[config.mk]
export PLATFORM = asap7
export DESIGN_NAME = logits_argmax_flat
export DESIGN_NICKNAME = d
export VERILOG_FILES = /design/src/rtl/logits_argmax_if.sv /design/src/rtl/logits_argmax.sv /design/src/flat_wrapper.sv
export SDC_FILE = /design/constraint.sdc
export NUM_CORES = 1
export LEC_CHECK = 0
export ABC_AREA = 1
export ABC_CLOCK_PERIOD_IN_PS = 450
export BUFFER_PORTS_ARGS = -buffer_cell BUFx2_ASAP7_75t_R
export CORE_AREA = 1.2 1.2 22.3 20.4
export CORNER = BC
export DETAILED_ROUTE_END_ITERATION = 7
export DIE_AREA = 0 0 23.5 21.6
export HOLD_SLACK_MARGIN = 15.0
export MAX_ROUTING_LAYER = M5
export SLEW_MARGIN = 15
export SYNTH_ARGS = -nofsm -noshare
export SYNTH_HDL_FRONTEND = slang
export SYNTH_SLANG_ARGS = --single-unit
[constraint.sdc]
# times in ps, capacitances in fF
create_clock -name clk -period 450 [get_ports clk]
set_input_delay 45 -clock clk [delete_from_list [all_inputs] [get_ports clk]]
set_output_delay 45 -clock clk [all_outputs]
set_load 2 [all_outputs]
[src/rtl/logits_argmax_if.sv]
// Handshake bundle for logits_argmax: one logits frame in, one
// classification result out, each on its own valid/ready pair.
interface logits_argmax_if #(
    parameter int OUTPUT_SIZE       = 3,
    parameter int OUTPUT_DATA_WIDTH = 16
);
    localparam int IDX_WIDTH = (OUTPUT_SIZE > 2) ? $clog2(OUTPUT_SIZE) : 1;

    logic                                     i_valid;
    logic                                     i_ready;
    logic [OUTPUT_SIZE*OUTPUT_DATA_WIDTH-1:0] i_logits;
    logic                                     o_valid;
    logic                                     o_ready;
    logic [IDX_WIDTH-1:0]                     o_class;
    logic [OUTPUT_DATA_WIDTH-1:0]             o_max_logit;
    logic [OUTPUT_DATA_WIDTH:0]               o_margin;

    // Producer of frames / consumer of results.
    modport master (
        output i_valid, i_logits, o_ready,
        input  i_ready, o_valid, o_class, o_max_logit, o_margin
    );

    // The argmax block itself.
    modport slave (
        input  i_valid, i_logits, o_ready,
        output i_ready, o_valid, o_class, o_max_logit, o_margin
    );
endinterface

[src/rtl/logits_argmax.sv]
// Serial argmax over one logits frame: captures the frame, scans one logit
// per cycle tracking top-1 / top-2, then presents class, max and margin.
module logits_argmax #(
    parameter int OUTPUT_SIZE       = 3,
    parameter int OUTPUT_DATA_WIDTH = 16
) (
    input  logic           clk,
    input  logic           rst,
    logits_argmax_if.slave bus
);
    localparam int W         = OUTPUT_DATA_WIDTH;
    localparam int IDX_WIDTH = (OUTPUT_SIZE > 2) ? $clog2(OUTPUT_SIZE) : 1;
    localparam logic [IDX_WIDTH-1:0] LAST_IDX = IDX_WIDTH'(OUTPUT_SIZE - 1);
    localparam logic signed [W-1:0]  MOST_NEG = {1'b1, {(W-1){1'b0}}};

    typedef enum logic [1:0] {IDLE, SCAN, DONE} state_t;

    state_t state_q, state_d;

    logic [OUTPUT_SIZE-1:0][W-1:0] frame;
    logic signed [W-1:0]           best, second;
    logic [IDX_WIDTH-1:0]          best_idx, cnt;

    logic [IDX_WIDTH-1:0]          class_q;
    logic [W-1:0]                  max_q;
    logic [W:0]                    margin_q;

    logic signed [W-1:0]           x, nxt_best, nxt_second;
    logic [IDX_WIDTH-1:0]          nxt_idx;
    logic [W:0]                    nxt_margin;

    logic accept, last;

    assign accept = (state_q == IDLE) && bus.i_valid;
    assign last   = (cnt == LAST_IDX);

    // Outputs are either registers or a decode of the state register.
    assign bus.i_ready     = (state_q == IDLE);
    assign bus.o_valid     = (state_q == DONE);
    assign bus.o_class     = class_q;
    assign bus.o_max_logit = max_q;
    assign bus.o_margin    = margin_q;

    // State register.
    always_ff @(posedge clk or posedge rst) begin
        if (rst) state_q <= IDLE;
        else     state_q <= state_d;
    end

    // Next-state logic.
    always_comb begin
        state_d = state_q;
        case (state_q)
            IDLE:    if (bus.i_valid) state_d = SCAN;
            SCAN:    if (last)        state_d = DONE;
            DONE:    if (bus.o_ready) state_d = IDLE;
            default: state_d = IDLE;
        endcase
    end

    // Top-2 update for the current element; strict '>' keeps the lowest
    // index on ties and pushes an equal-to-best value into second.
    always_comb begin
        x          = frame[cnt];
        nxt_best   = best;
        nxt_second = second;
        nxt_idx    = best_idx;
        if (x > best) begin
            nxt_second = best;
            nxt_best   = x;
            nxt_idx    = cnt;
        end else if (x > second) begin
            nxt_second = x;
        end
        // One extra bit so max - second never wraps (worst case 2^W - 1).
        nxt_margin = {nxt_best[W-1], nxt_best} - {nxt_second[W-1], nxt_second};
    end

    // Frame capture, scan registers and result registers.
    always_ff @(posedge clk or posedge rst) begin
        if (rst) begin
            frame    <= '0;
            best     <= '0;
            second   <= '0;
            best_idx <= '0;
            cnt      <= '0;
            class_q  <= '0;
            max_q    <= '0;
            margin_q <= '0;
        end else begin
            case (state_q)
                IDLE: if (accept) begin
                    frame    <= bus.i_logits;
                    best     <= bus.i_logits[W-1:0];
                    best_idx <= '0;
                    second   <= MOST_NEG;
                    cnt      <= IDX_WIDTH'(1);
                end
                SCAN: begin
                    best     <= nxt_best;
                    second   <= nxt_second;
                    best_idx <= nxt_idx;
                    cnt      <= cnt + 1'b1;
                    if (last) begin
                        class_q  <= nxt_idx;
                        max_q    <= nxt_best;
                        margin_q <= nxt_margin;
                    end
                end
                default: ;
            endcase
        end
    end
endmodule

[src/flat_wrapper.sv]
// flat-port wrapper written by rule: the top's interface ports become plain ports
module logits_argmax_flat 
#(
    parameter int OUTPUT_SIZE       = 3,
    parameter int OUTPUT_DATA_WIDTH = 16
)
  (clk, rst, bus_i_valid, bus_i_logits, bus_o_ready, bus_i_ready, bus_o_valid, bus_o_class, bus_o_max_logit, bus_o_margin);
  logits_argmax_if #(.OUTPUT_SIZE(OUTPUT_SIZE), .OUTPUT_DATA_WIDTH(OUTPUT_DATA_WIDTH)) bus_i ();
  input  logic clk;
  input  logic rst;
  input wire logic [$bits(bus_i.i_valid)-1:0] bus_i_valid;
  input wire logic [$bits(bus_i.i_logits)-1:0] bus_i_logits;
  input wire logic [$bits(bus_i.o_ready)-1:0] bus_o_ready;
  output wire logic [$bits(bus_i.i_ready)-1:0] bus_i_ready;
  output wire logic [$bits(bus_i.o_valid)-1:0] bus_o_valid;
  output wire logic [$bits(bus_i.o_class)-1:0] bus_o_class;
  output wire logic [$bits(bus_i.o_max_logit)-1:0] bus_o_max_logit;
  output wire logic [$bits(bus_i.o_margin)-1:0] bus_o_margin;
  assign bus_i.i_valid = bus_i_valid;
  assign bus_i.i_logits = bus_i_logits;
  assign bus_i.o_ready = bus_o_ready;
  assign bus_i_ready = bus_i.i_ready;
  assign bus_o_valid = bus_i.o_valid;
  assign bus_o_class = bus_i.o_class;
  assign bus_o_max_logit = bus_i.o_max_logit;
  assign bus_o_margin = bus_i.o_margin;
  logits_argmax #(.OUTPUT_SIZE(OUTPUT_SIZE), .OUTPUT_DATA_WIDTH(OUTPUT_DATA_WIDTH)) u_core (.clk(clk), .rst(rst), .bus(bus_i));
endmodule
# After elaboration in Yosys (flattened, before gate mapping)
# Cells that the tools add are included.
dict set report totals {
  ff_bits 121
  word_cells 48
}
dict set report classes {
  addsub 2
  n_lt_le_gt_ge 3
  eq_ne 7
  muxes 18
  reduce_logical 7
}
# operator count
set op_table {}
lappend op_table {{2-to-1 mux 16 bit} 6}
lappend op_table {{case mux 16 bit (2 select lines)} 2}
lappend op_table {{binary-select mux 16 bit (select 2 bit)} 1}
lappend op_table {{greater-than comparator 16 bit} 2}
lappend op_table {{subtractor 16 x 16 -> 17 bit} 1}
lappend op_table {{2-to-1 mux 2 bit} 6}
lappend op_table {{case mux 2 bit (2 select lines)} 2}
lappend op_table {{case mux 2 bit (3 select lines)} 1}
lappend op_table {{AND reduction 2 bit} 3}
lappend op_table {{== test 2 bit (second input constant)} 2}
lappend op_table {{inequality test 2 x 1 -> 1 bit (second input constant)} 2}
lappend op_table {{inequality test 2 bit (second input constant)} 2}
lappend op_table {{< comparator 2 x 3 -> 1 bit (second input constant)} 1}
lappend op_table {{AND reduction 3 bit} 1}
lappend op_table {{adder 2 x 1 -> 2 bit (second input constant)} 1}
lappend op_table {{== test 2 x 1 -> 1 bit (second input constant)} 1}
lappend op_table {{zero test 2 bit} 1}
lappend op_table {{nonzero test 2 bit} 1}
lappend op_table {{logical AND 1 bit} 1}

# Logic depth before layout (Yosys ltp)
# Gate-level depths: netlist (run 1).
dict set report depth {
  word_depth 6
  ltp_mapped 29
}

# Least setup slack after synthesis (run 1)
# Ideal clock, no wire load.
dict set report synth_timing {
  path_kind {register to register}
  from {reg u_core.cnt[0]}
  to {reg u_core.margin_q[15] (netlist: u_core.bus.o_margin[15])}
  setup_ps 14.8
  arrival_time_ps 458.4
  required_time_ps 435.2
  slack_ps -23.1
  stages_incl_launch_ff 26
  n_path_buf 2
  synth_period_minus_slack_ps 473.1
  cell_sequence {DFFASRHQNx1 -> BUFx6f -> INVx8 -> NOR2x2 -> NAND2x1 -> NAND2x1 -> XOR2x2 -> NAND2x1 -> NOR2x1 -> NAND2x1 -> INVx1 -> NAND2x1 -> OAI21x1 -> NOR2x2 -> BUFx3 -> AOI21x1 -> AOI21x1 -> XOR2x2 -> NAND2x1 -> NOR2x1 -> NAND2x1 -> OAI21x1 -> AOI21x1 -> FAx1 -> AND3x1 -> AO21x1}
}
dict set report synth_between {
  elab_chain_len 6
  word_cells_on_any_way 10
  classes_between {add/sub: 1; order compare: 2; eq/ne: 1; mux: 5; reduce/logical: 1}
}
# item line
set synth_lines {}
lappend synth_lines {{from (decl)} logits_argmax.sv:22} ;# logic [IDX_WIDTH-1:0] best_idx, cnt;
lappend synth_lines {{from (signal assigned)} logits_argmax.sv:103} ;# cnt <= cnt + 1'b1;
lappend synth_lines {{binary-select mux 16 bit (select 2 bit) *} logits_argmax.sv:64} ;# x = frame[cnt];
lappend synth_lines {{2-to-1 mux 16 bit (implied by the code) *} logits_argmax.sv:64}
lappend synth_lines {{greater-than comparator 16 bit} logits_argmax.sv:72} ;# end else if (x > second) begin
lappend synth_lines {{2-to-1 mux 16 bit} logits_argmax.sv:72}
lappend synth_lines {{2-to-1 mux 16 bit} logits_argmax.sv:68} ;# if (x > best) begin
lappend synth_lines {{subtractor 16 x 16 -> 17 bit *} logits_argmax.sv:76} ;# nxt_margin = {nxt_best[W-1], nxt_best} - {nxt_second[W-1], nxt_second};
lappend synth_lines {{named net u_core.nxt_margin[15]} logits_argmax.sv:30} ;# logic [W:0] nxt_margin;
lappend synth_lines {{to (signal assigned)} logits_argmax.sv:107} ;# margin_q <= nxt_margin;
lappend synth_lines {{to (decl)} logits_argmax.sv:26} ;# logic [W:0] margin_q;
# The timed path passes the listed nets; every way through them passes the cells marked *. The select of a mux whose other input is x is not followed.
# A chain may end at the register's enable or synchronous reset.

# Worst setup path after layout (run 1)
# Ends and elaborated chain as after synthesis.

==> impl_results.md, run 1 <==
* Post-synthesis sequential element count at 121
* Number of global-route vias before repair at approximately 10k
* Global-route wire length before repair at 5210 um
* Ys Warns at 1
* Synth top area cells: DFFASRHQNx1 (33%), NOR2x1 (11%), NAND2x1 (8.5%), OAI21x1 (6.4%), AO21x1 (6.1%)
* Initial core utilization at a little over a third
* Routability Congestion at 0.605
* GR Overflow Total at 0
* Worst-Margin Slew at 186 ps
* Cells after DPL at 1595
* Clk sink count at 121
* Worst Path Class, Setup: reg -> reg
* Clock Path Buffers at 2
* Synth cell count leaders: NOR2x1 (179), INVx1 (162), NAND2x1 (134)
* Post-route setup slack at -21.2 ps
* Status: complete, but fails checks
* Setup TNS at -88.3 ps
* Die ar. at 508 sq um
* Final setup viols at 9
* PortBufs at 88
* Max-cap violations at 0
* Post-synthesis sequential area ratio at 33.2%
* Crit path DAT at around 520 ps
* Max_slew headroom at 41.9%
* Final-stage net count at between 1.5k and 2k
* CTS tree: built
* DRC viols at 0
* Unrepaired setup endpoints after global routing: true
* Async SR Flop Fraction at 100%
* Via/cell ratio at 6.07
* Post-synth top area cell: DFFASRHQNx1
* Multi-input gate area at 81.1 sq um
* Iteration-0 DRC Markers at 192
* Count leader, synth: NOR2x1
* Design area at 186 sq um
* CTS root buf: BUFx4
* Share of cells above drive strength 1 at roughly 40%
* Unique masters post-synth at 36
* Final non-filler cell total at 1798
* Top cell type's share of synthesized area at 33.2%
* Post-synthesis compound-gate area fraction at roughly 24%
* Sequential Area at between 40 and 50 sq um
* Fin crit period at 471 ps
* Router iterations before antenna repair at 4
* Final Hold Violating Endpoints at 0
* Post-synthesis xor/xnor area fraction at 5.02%
* Die X at 23.5 um
* CP Max Fanout at 21
* Final period util at 105%
* Final core utilization at 46.8%
* Critical-path top delay cell: DFFASRHQNx1
* Antenna cells at 0
* Detail Route Antenna Nets at 0
* Synth Instances at between 1k and 1.5k
* Cell row count at 70
* Cell Area, Synth at ~140 sq um
* H-tree depth at 4
* Area of the core at 397 sq um
* Post-synthesis adder-cell area fraction at 0.580%
* Largest net degree at the start of global routing at 55
* Area growth, synth to finish at 34.2%
* DR vias at 10.9k
* Startpoint class of the critical path: flop
* Total GRT Usage at 10.4%
* Cell Area, Placed at 167 sq um
* Die height at 21.6 um
* Max incr delay on CP at between 40 and 50 ps
* Fmax at 2120 MHz
* Skew final at 5.53 ps
* Final wirelength at about 3300 um
* Avg Inst Size Synth at 0.124 sq um
* Area share of and/or/nand/nor cells after synthesis at 28.2%
* Dpl hpwl at roughly 2500 um
* I/O Pins at between 80 and 90
* Fin. max-slew vios at 0
* FILL cells at 2093
* CP required at 499 ps
* CP Capture Type: flop
* Avg WL per Cell at 1.83 um
* CTS clk-pin slew, worst paths at about 13 ps
* Skew-Pair Late Insertion Delay at 65 ps
* Main synth FF type: DFFASRHQNx1
* Num CTS Buffers at 17
* Failing checks: negative setup slack
* Worst hold path type: in -> reg
* Main combinational cell family by area after synthesis: simple AND/OR/NAND/NOR gates
flip-flops by register name, summed over array words and instances (netlist names):
register	count
u_core.frame	48
u_core.bus.o_margin	17
u_core.best	16
u_core.bus.o_max_logit	16
u_core.second	16
u_core.best_idx	2
u_core.bus.o_class	2
u_core.cnt	2
u_core.state_q	2
metal layers:
metal | GRT usage [%] | wire length (um) | vias to the layer above
M7 | - | 0 | -
M6 | - | 0 | 0
M5 | 1.26 | 44 | 0
M4 | 2.05 | 267 | 44
M3 | 14.7 | 1470 | 449
M2 | 21.1 | 1510 | 5967
M1 | - | - | 4454
cell usage in the layout (no fill, tap or decap), drive strengths merged, types with 2 or more instances in the layout:
master	count
NAND2	141
TIEHI	121
AO32	2
AO21	98
AOI22	2
MAJ	3
OAI21	76
OA22	2
NOR2	185
BUF	463
DFFASRHQN	121
AND2	39
OR2	12
INV	183
XOR2	34
OA21	30
NAND3	27
AND3	7
XNOR2	9
AO22	17
FA	2
AOI21	66
OAI22	15
stage by stage:
step	setup slack [ps]	hold slack, ps
after floorplan	-21.1	38.0
after global placement	-14.8	40.0
after detailed placement	-21.2	40.2
after CTS	-22.2	15.0
after global routing	-38.3	15.5
final	-21.2	17.8
worst paths after layout:
path,to,cells after the start,slack [ps],from
setup / recovery,u_core.bus.o_margin[15]$_DFFE_PP0P_,25,-21,u_core.cnt[0]$_DFFE_PP0P_
max in group asynchronous,u_core.best[10]$_DFFE_PP0P_,6,336,rst
setup reg to reg,u_core.bus.o_margin[15]$_DFFE_PP0P_,25,-21,u_core.cnt[0]$_DFFE_PP0P_
hold reg to reg,u_core.bus.o_margin[2]$_DFFE_PP0P_,1,40,u_core.bus.o_margin[2]$_DFFE_PP0P_
min in group asynchronous,u_core.frame[1]$_DFFE_PP0P_,5,27,rst
hold / removal,u_core.frame[0]$_DFFE_PP0P_,4,18,bus_i_logits[0]
cells by family after synthesis:
logic type | after synthesis
simple gates | 413
compound gates | 309
buf+inv | 221
flops | 121
xor+xnor | 43
fa+ha+maj | 5
other cells | 1
layout make-up:
| cell class | count | area share, % |
|---|---|---|
| tap | 140 | 2.20 |
| timing repair buffer | 444 | 19.8 |
| clock buffer | 19 | 1.98 |
| tie | 121 | 2.85 |
| multi-input combinational | 770 | 43.7 |
| inverter | 170 | 4.17 |
| clock inverter | 13 | 0.612 |
| sequential | 121 | 24.7 |
worst max-delay path: cells and delay by family (launching register included):
family | cells | cell delay [ps]
compound gates | 9 | 110
xor+xnor | 2 | 53
fa+ha+maj | 1 | 31
buf+inv | 4 | 78
flops | 1 | 46
simple gates | 9 | 125
timing repair:
action / in CTS / in global routing
resized for setup: 11 / 19
endpoints found under the setup margin: 10 / 11
gates cloned: 1 / 2
pin swaps: 9 / 32
hold buffers: 144 / 1
hold endpoints to repair: 101 / 1
setup buffers: 8 / 17
Power of run 1 is not shown: default switching activity piles up to over one toggle a cycle in this logic, so the estimate is an artifact.
==> inputs of run 2 (changes only) <==
Settings changed: ABC_CLOCK_PERIOD_IN_PS 450 to 410, CELL_PAD_IN_SITES_DETAIL_PLACEMENT from default to 1, CELL_PAD_IN_SITES_GLOBAL_PLACEMENT from default to 2, GPL_ROUTABILITY_DRIVEN from default to 0, PLACE_DENSITY_LB_ADDON from default to 0.1.
Clock period 450 ps to 410 ps, I/O delays scaled along.
==> impl_results.md, run 2 (synthesis gave the netlist of run 1 again) <==
* Status: complete, but fails checks
* Failing checks: negative setup slack
* Via/cell ratio at 6.06 (-0.17%)
* CTS tree: built
* Avg WL per Cell at 1.97 um (+7.3%)
* Area growth, synth to finish at 38.8%
* CP required at 458 ps (-41 ps)
* Sequential Area at 45.9 sq um (unchanged)
* Wire length on M3 at 1680 um (+14%)
* Reg2Reg Launch Point: u_core.cnt[0]$_DFFE_PP0P_
* Area of the core at 397 sq um (unchanged)
* Fin. max-slew vios at 0 (unchanged)
* Total GRT Usage at 11.7% (+1.3 points)
* Final setup viols at 15 (+6)
* Largest net degree at the start of global routing at 59 (+7.3%)
* Final wirelength at 3670 um (+11%)
* Die ar. at 508 sq um (unchanged)
* Setup TNS at -646 ps (-557 ps)
* Initial core utilization at 34.8% (unchanged)
* Commonest non-fill, non-tap cells in the layout: BUFx2 (245), BUFx3 (239), NOR2x1 (180)
* Routed length on M4 at 187 um (-30%)
* Dpl hpwl at 2820 um (+11%)
* Post-Place Setup Slack at -75.6 ps (-54.4 ps)
* Max_slew headroom at 44.2% (+2.3 points)
* Critical path origin: u_core.cnt[0]$_DFFE_PP0P_
* Worst-Margin Slew at 178 ps (-7.35 ps)
* R2R setup slack at -68 ps (-47 ps)
* Router iterations before antenna repair at 4 (unchanged)
* Skew-Pair Late Insertion Delay at 64 ps (about the same)
* Top reg by flops: u_core.frame
* Unrepaired setup endpoints after global routing: true
* Share of cells above drive strength 1 at 40.8% (+1.8 points)
* Fin crit period at 478 ps (+6.57 ps)
* Startpoint class of the critical path: flop
* Most common cell after layout, fill and taps aside: BUFx2
* Critical-path top delay cell: DFFASRHQNx1
* Min-delay src: bus_i_logits[10]
* CP Max Fanout at 7 (-67%)
* Clock Path Buffers at 2 (unchanged)
* Crit path DAT at 526 ps (+6 ps)
* Clk sink count at 121 (unchanged)
* Max-cap violations at 0 (unchanged)
* PortBufs at 88 (unchanged)
* Final period util at 117% (+12 points)
* Wl on M2 at 1750 um (+16%)
* Max incr delay on CP at 45 ps (about the same)
* Fmax at 2090 MHz (-1.4%)
* Die height at 21.6 um (unchanged)
* CTS root buf: BUFx4
* DRC viols at 0 (unchanged)
* Die X at 23.5 um (unchanged)
* Num CTS Buffers at 17 (unchanged)
* Max FFs per register at 48 (unchanged)
* Cell row count at 70 (unchanged)
* Skew final at 4.65 ps (-0.876 ps)
* Post-route setup slack at -67.7 ps (-46.6 ps)
* Detail Route Antenna Nets at 0 (unchanged)
* Worst hold path type: in -> reg
* Final Hold Violating Endpoints at 0 (unchanged)
* Multi-input gate area at 80.9 sq um (-0.22%)
* CTS clk-pin slew, worst paths at 11 ps (-2 ps)
* Global-route wire length before repair at 5740 um (+10%)
* Antenna cells at 0 (unchanged)
* CP Capture Type: flop
* H-tree depth at 4 (unchanged)
* Worst Path Class, Setup: reg -> reg
* Final-stage net count at 1766 (+3.9%)
* Iteration-0 DRC Markers at 80 (-58%)
* Number of global-route vias before repair at 10.8k (+6.5%)
* DR vias at 11.3k (+3.5%)
* I/O Pins at 89 (unchanged)
* FILL cells at 2886 (+38%)
* GR Overflow Total at 0 (unchanged)
* CP dominant cell by count: NAND2x1
[run 2: final cells by class]
| cell class | instances | area share, % |
|---|---|---|
| tap | 140 | 2.13 |
| multi-input combinational | 772 | 42.2 |
| inverter | 170 | 4.04 |
| clock buffer | 27 | 2.46 |
| clock inverter | 5 | 0.205 |
| sequential | 121 | 23.9 |
| timing repair buffer | 509 | 22.4 |
| tie | 121 | 2.76 |
[run 2: worst max-delay path: cells and delay by family, from the launching register on]
kind | cells | cell delay [ps]
AND/OR/NAND/NOR | 14 | 174
buffers and inverters | 7 | 94
AO/OA/AOI/OAI | 6 | 84
flip-flops | 1 | 45
adder cells (fa/ha/maj) | 1 | 31
XOR/XNOR | 1 | 27
[run 2: per-stage QoR]
step	area, sq um	util [%]	std cells	hold WS, ps
after floorplan	144	-	1233	38.0
after global placement	173	43.7	1663	40.0
after detailed placement	173	43.7	1663	40.6
after CTS	191	48.2	1859	15.4
after global routing	192	48.4	1865	15.2
final	192	48.4	1865	20.2
[run 2: layer usage]
layer / up-vias / GRT usage (%) / share of wire [%]
M3: 348 / 17.0 / 46
M1: 4589 / - / -
M2: 6316 / 23.1 / 48
M7: - / - / 0
M4: 48 / 2.06 / 5.1
M5: 0 / 1.68 / 1.5
M6: 0 / - / 0
[run 2: repair_timing]
action,in CTS,in global routing
setup buffers,11,5
hold endpoints to repair,87,3
hold buffers,150,2
endpoints found under the setup margin,16,16
pin swaps,7,11
gates cloned,4,0
gates resized for setup,14,12
[run 2: final timing paths]
| kind | depth (start not counted) | to |
|---|---|---|
| setup / recovery | 29 | u_core.bus.o_margin[15]$_DFFE_PP0P_ |
| hold / removal | 4 | u_core.best[10]$_DFFE_PP0P_ |
| max in group asynchronous | 6 | u_core.bus.o_max_logit[15]$_DFFE_PP0P_ |
| hold reg to reg | 1 | u_core.bus.o_margin[2]$_DFFE_PP0P_ |
| setup reg to reg | 29 | u_core.bus.o_margin[15]$_DFFE_PP0P_ |
| min in group asynchronous | 5 | u_core.frame[34]$_DFFE_PP0P_ |
Power of run 2 is left out for the same reason.
==> inputs of run 3 (changes only) <==
Settings changed: PLACE_DENSITY from default to 0.75, PLACE_DENSITY_LB_ADDON 0.1 to default.
==> impl_results.md, run 3 (synthesis gave the netlist of run 1 again) <==
* Max FFs per register at 48 (unchanged)
* Clk sink count at 121 (unchanged)
* Fin. max-slew vios at 0 (unchanged)
* Routed length on M4 at 216 um (+16%)
* Clock Path Buffers at 2 (unchanged)
* Avg WL per Cell at 2.01 um (+2.3%)
* Worst hold path type: in -> reg
* Status: complete, but fails checks
* Fin crit period at 478 ps (+0.00270 ps)
* Iteration-0 DRC Markers at 261 (+230%)
* Crit path DAT at 526 ps (about the same)
* Fmax at 2090 MHz (about the same)
* DR vias at 11.5k (+1.4%)
* Failing checks: negative setup slack
* Final-stage net count at 1764 (-0.11%)
* GR Overflow Total at 0 (unchanged)
* Skew-Pair Late Insertion Delay at 66 ps (about the same)
* Wl on M2 at 1720 um (-1.6%)
* Skew final at 5.84 ps (+1.19 ps)
* Unrepaired setup endpoints after global routing: true
* Final core utilization at 48.4% (about the same)
* Dpl hpwl at 2810 um (-0.44%)
* Final Hold Violating Endpoints at 0 (unchanged)
* Post-route setup slack at -67.8 ps (-0.00270 ps)
* Max-cap violations at 0 (unchanged)
* Antenna cells at 0 (unchanged)
* Detail Route Antenna Nets at 0 (unchanged)
* Initial core utilization at 34.8% (unchanged)
* Num CTS Buffers at 17 (unchanged)
* Global-route wire length before repair at 5860 um (+2.2%)
* Max_slew headroom at 36.5% (-7.8 points)
* Final wirelength at 3750 um (+2.2%)
* Wire length on M3 at 1760 um (+4.8%)
* Router iterations before antenna repair at 5 (+1)
* Final setup viols at 16 (+1)
* I/O Pins at 89 (unchanged)
* Share of cells above drive strength 1 at 41.4% (+0.63 points)
* Via/cell ratio at 6.15 (+1.5%)
* CP required at 458 ps (about the same)
* Max layer used: M5
* Total GRT Usage at 11.9% (+0.19 points)
* Die height at 21.6 um (unchanged)
* Die X at 23.5 um (unchanged)
* Area growth, synth to finish at 38.9% (about the same)
* Most common cell after layout, fill and taps aside: BUFx3
* Worst Path Class, Setup: reg -> reg
* Area of the core at 397 sq um (unchanged)
* CTS clk-pin slew, worst paths at 15 ps (+4 ps)
* Startpoint class of the critical path: flop
* Final period util at 117% (about the same)
* CTS root buf: BUFx4
* Top reg by flops: u_core.frame
* Largest net degree at the start of global routing at 68 (+15%)
* Worst-Margin Slew at 203 ps (+24.8 ps)
* DRC viols at 0 (unchanged)
* CP Capture Type: flop
* PortBufs at 88 (unchanged)
* CTS tree: built
* CP Max Fanout at 16 (+9)
* Commonest non-fill, non-tap cells in the layout: BUFx3 (245), BUFx2 (237), NOR2x1 (176)
* Number of global-route vias before repair at 11.1k (+2.9%)
* H-tree depth at 4 (unchanged)
* Cell row count at 70 (unchanged)
* Die ar. at 508 sq um (unchanged)
[run 3: cell types whose count changed in the layout (fill, tap and decap cells not counted), moves of 4 or more]
cell,delta
BUFx2,-8
BUFx3,+6
BUFx6f,-5
INVx1,-4
INVx2,+5
INVx5,+6
NOR2x1,-4
[run 3: layer usage]
| layer | GRT usage, % | up-vias |
|---|---|---|
| M1 | - | 4583 |
| M2 | 23.3 | 6423 |
| M3 | 17.7 | 404 |
| M4 | 2.03 | 48 |
| M5 | 1.55 | 0 |
| M6 | - | 0 |
| M7 | - | - |
[run 3: critical path: stages, from the launching register on]
cell,delay [ps]
DFFASRHQNx1,49
BUFx6f,19
BUFx6f,17
BUFx3,21
NAND2x1,10
OAI21x1,11
NOR2x1,12
NOR2x1,11
NAND2x1,10
NOR2x1,13
NAND2x1,16
INVx1,9
NAND2x1,12
OAI21x1,14
NOR2x2,20
BUFx6f,18
BUFx4f,15
AOI21x1,8
AOI21x1,16
XOR2x2,25
NAND2x1,12
NOR2x1,13
NAND2x1,12
OAI21x1,10
AOI21x1,14
FAx1,31
AND3x1,20
AO21x1,12
[run 3: through the flow]
stage | hold slack, ps | cells | worst slack [ps] | TNS, ps | instance area (sq um)
2_1_floorplan | 38.0 | 1233 | -61.1 | -329 | 144
3_3_place_gp | 40.4 | 1667 | -63.2 | -589 | 173
3_5_place_dp | 41.1 | 1667 | -69.2 | -657 | 173
4_1_cts | 15.6 | 1857 | -65.5 | -635 | 191
5_1_grt | 16.6 | 1863 | -82.8 | -929 | 192
6_report | 17.8 | 1863 | -67.8 | -682 | 192
[run 3: final timing paths]
check	startpoint	endpoint	slack (ps)	cells past startpoint
min	bus_i_logits[8]	u_core.best[8]$_DFFE_PP0P_	18	4
max in group asynchronous	rst	u_core.bus.o_max_logit[11]$_DFFE_PP0P_	304	5
max	u_core.cnt[1]$_DFFE_PP0P_	u_core.bus.o_margin[15]$_DFFE_PP0P_	-68	27
min in group asynchronous	rst	u_core.frame[33]$_DFFE_PP0P_	26	4
min reg2reg	u_core.bus.o_margin[2]$_DFFE_PP0P_	u_core.bus.o_margin[2]$_DFFE_PP0P_	41	1
max reg2reg	u_core.cnt[1]$_DFFE_PP0P_	u_core.bus.o_margin[15]$_DFFE_PP0P_	-68	27
[run 3: area by class of cell]
class	count	area (sq um)
clock buffers	21	4.13
clock inverters	11	1.02
fillers	2850	205
inverters	170	7.80
multi-input cells	770	81.0
flip-flops and latches	121	45.9
well taps	140	4.08
tie cells	121	5.29
repair buffers	509	42.9
[run 3: timing repair]
item,CTS,global route
hold buffers,148,1
endpoints found under the hold margin,85,6
setup buffers,8,8
gates resized for setup,20,11
cloned,3,0
endpoints found under the setup margin,16,16
pin swaps,8,19
Power of run 3 is left out for the same reason.
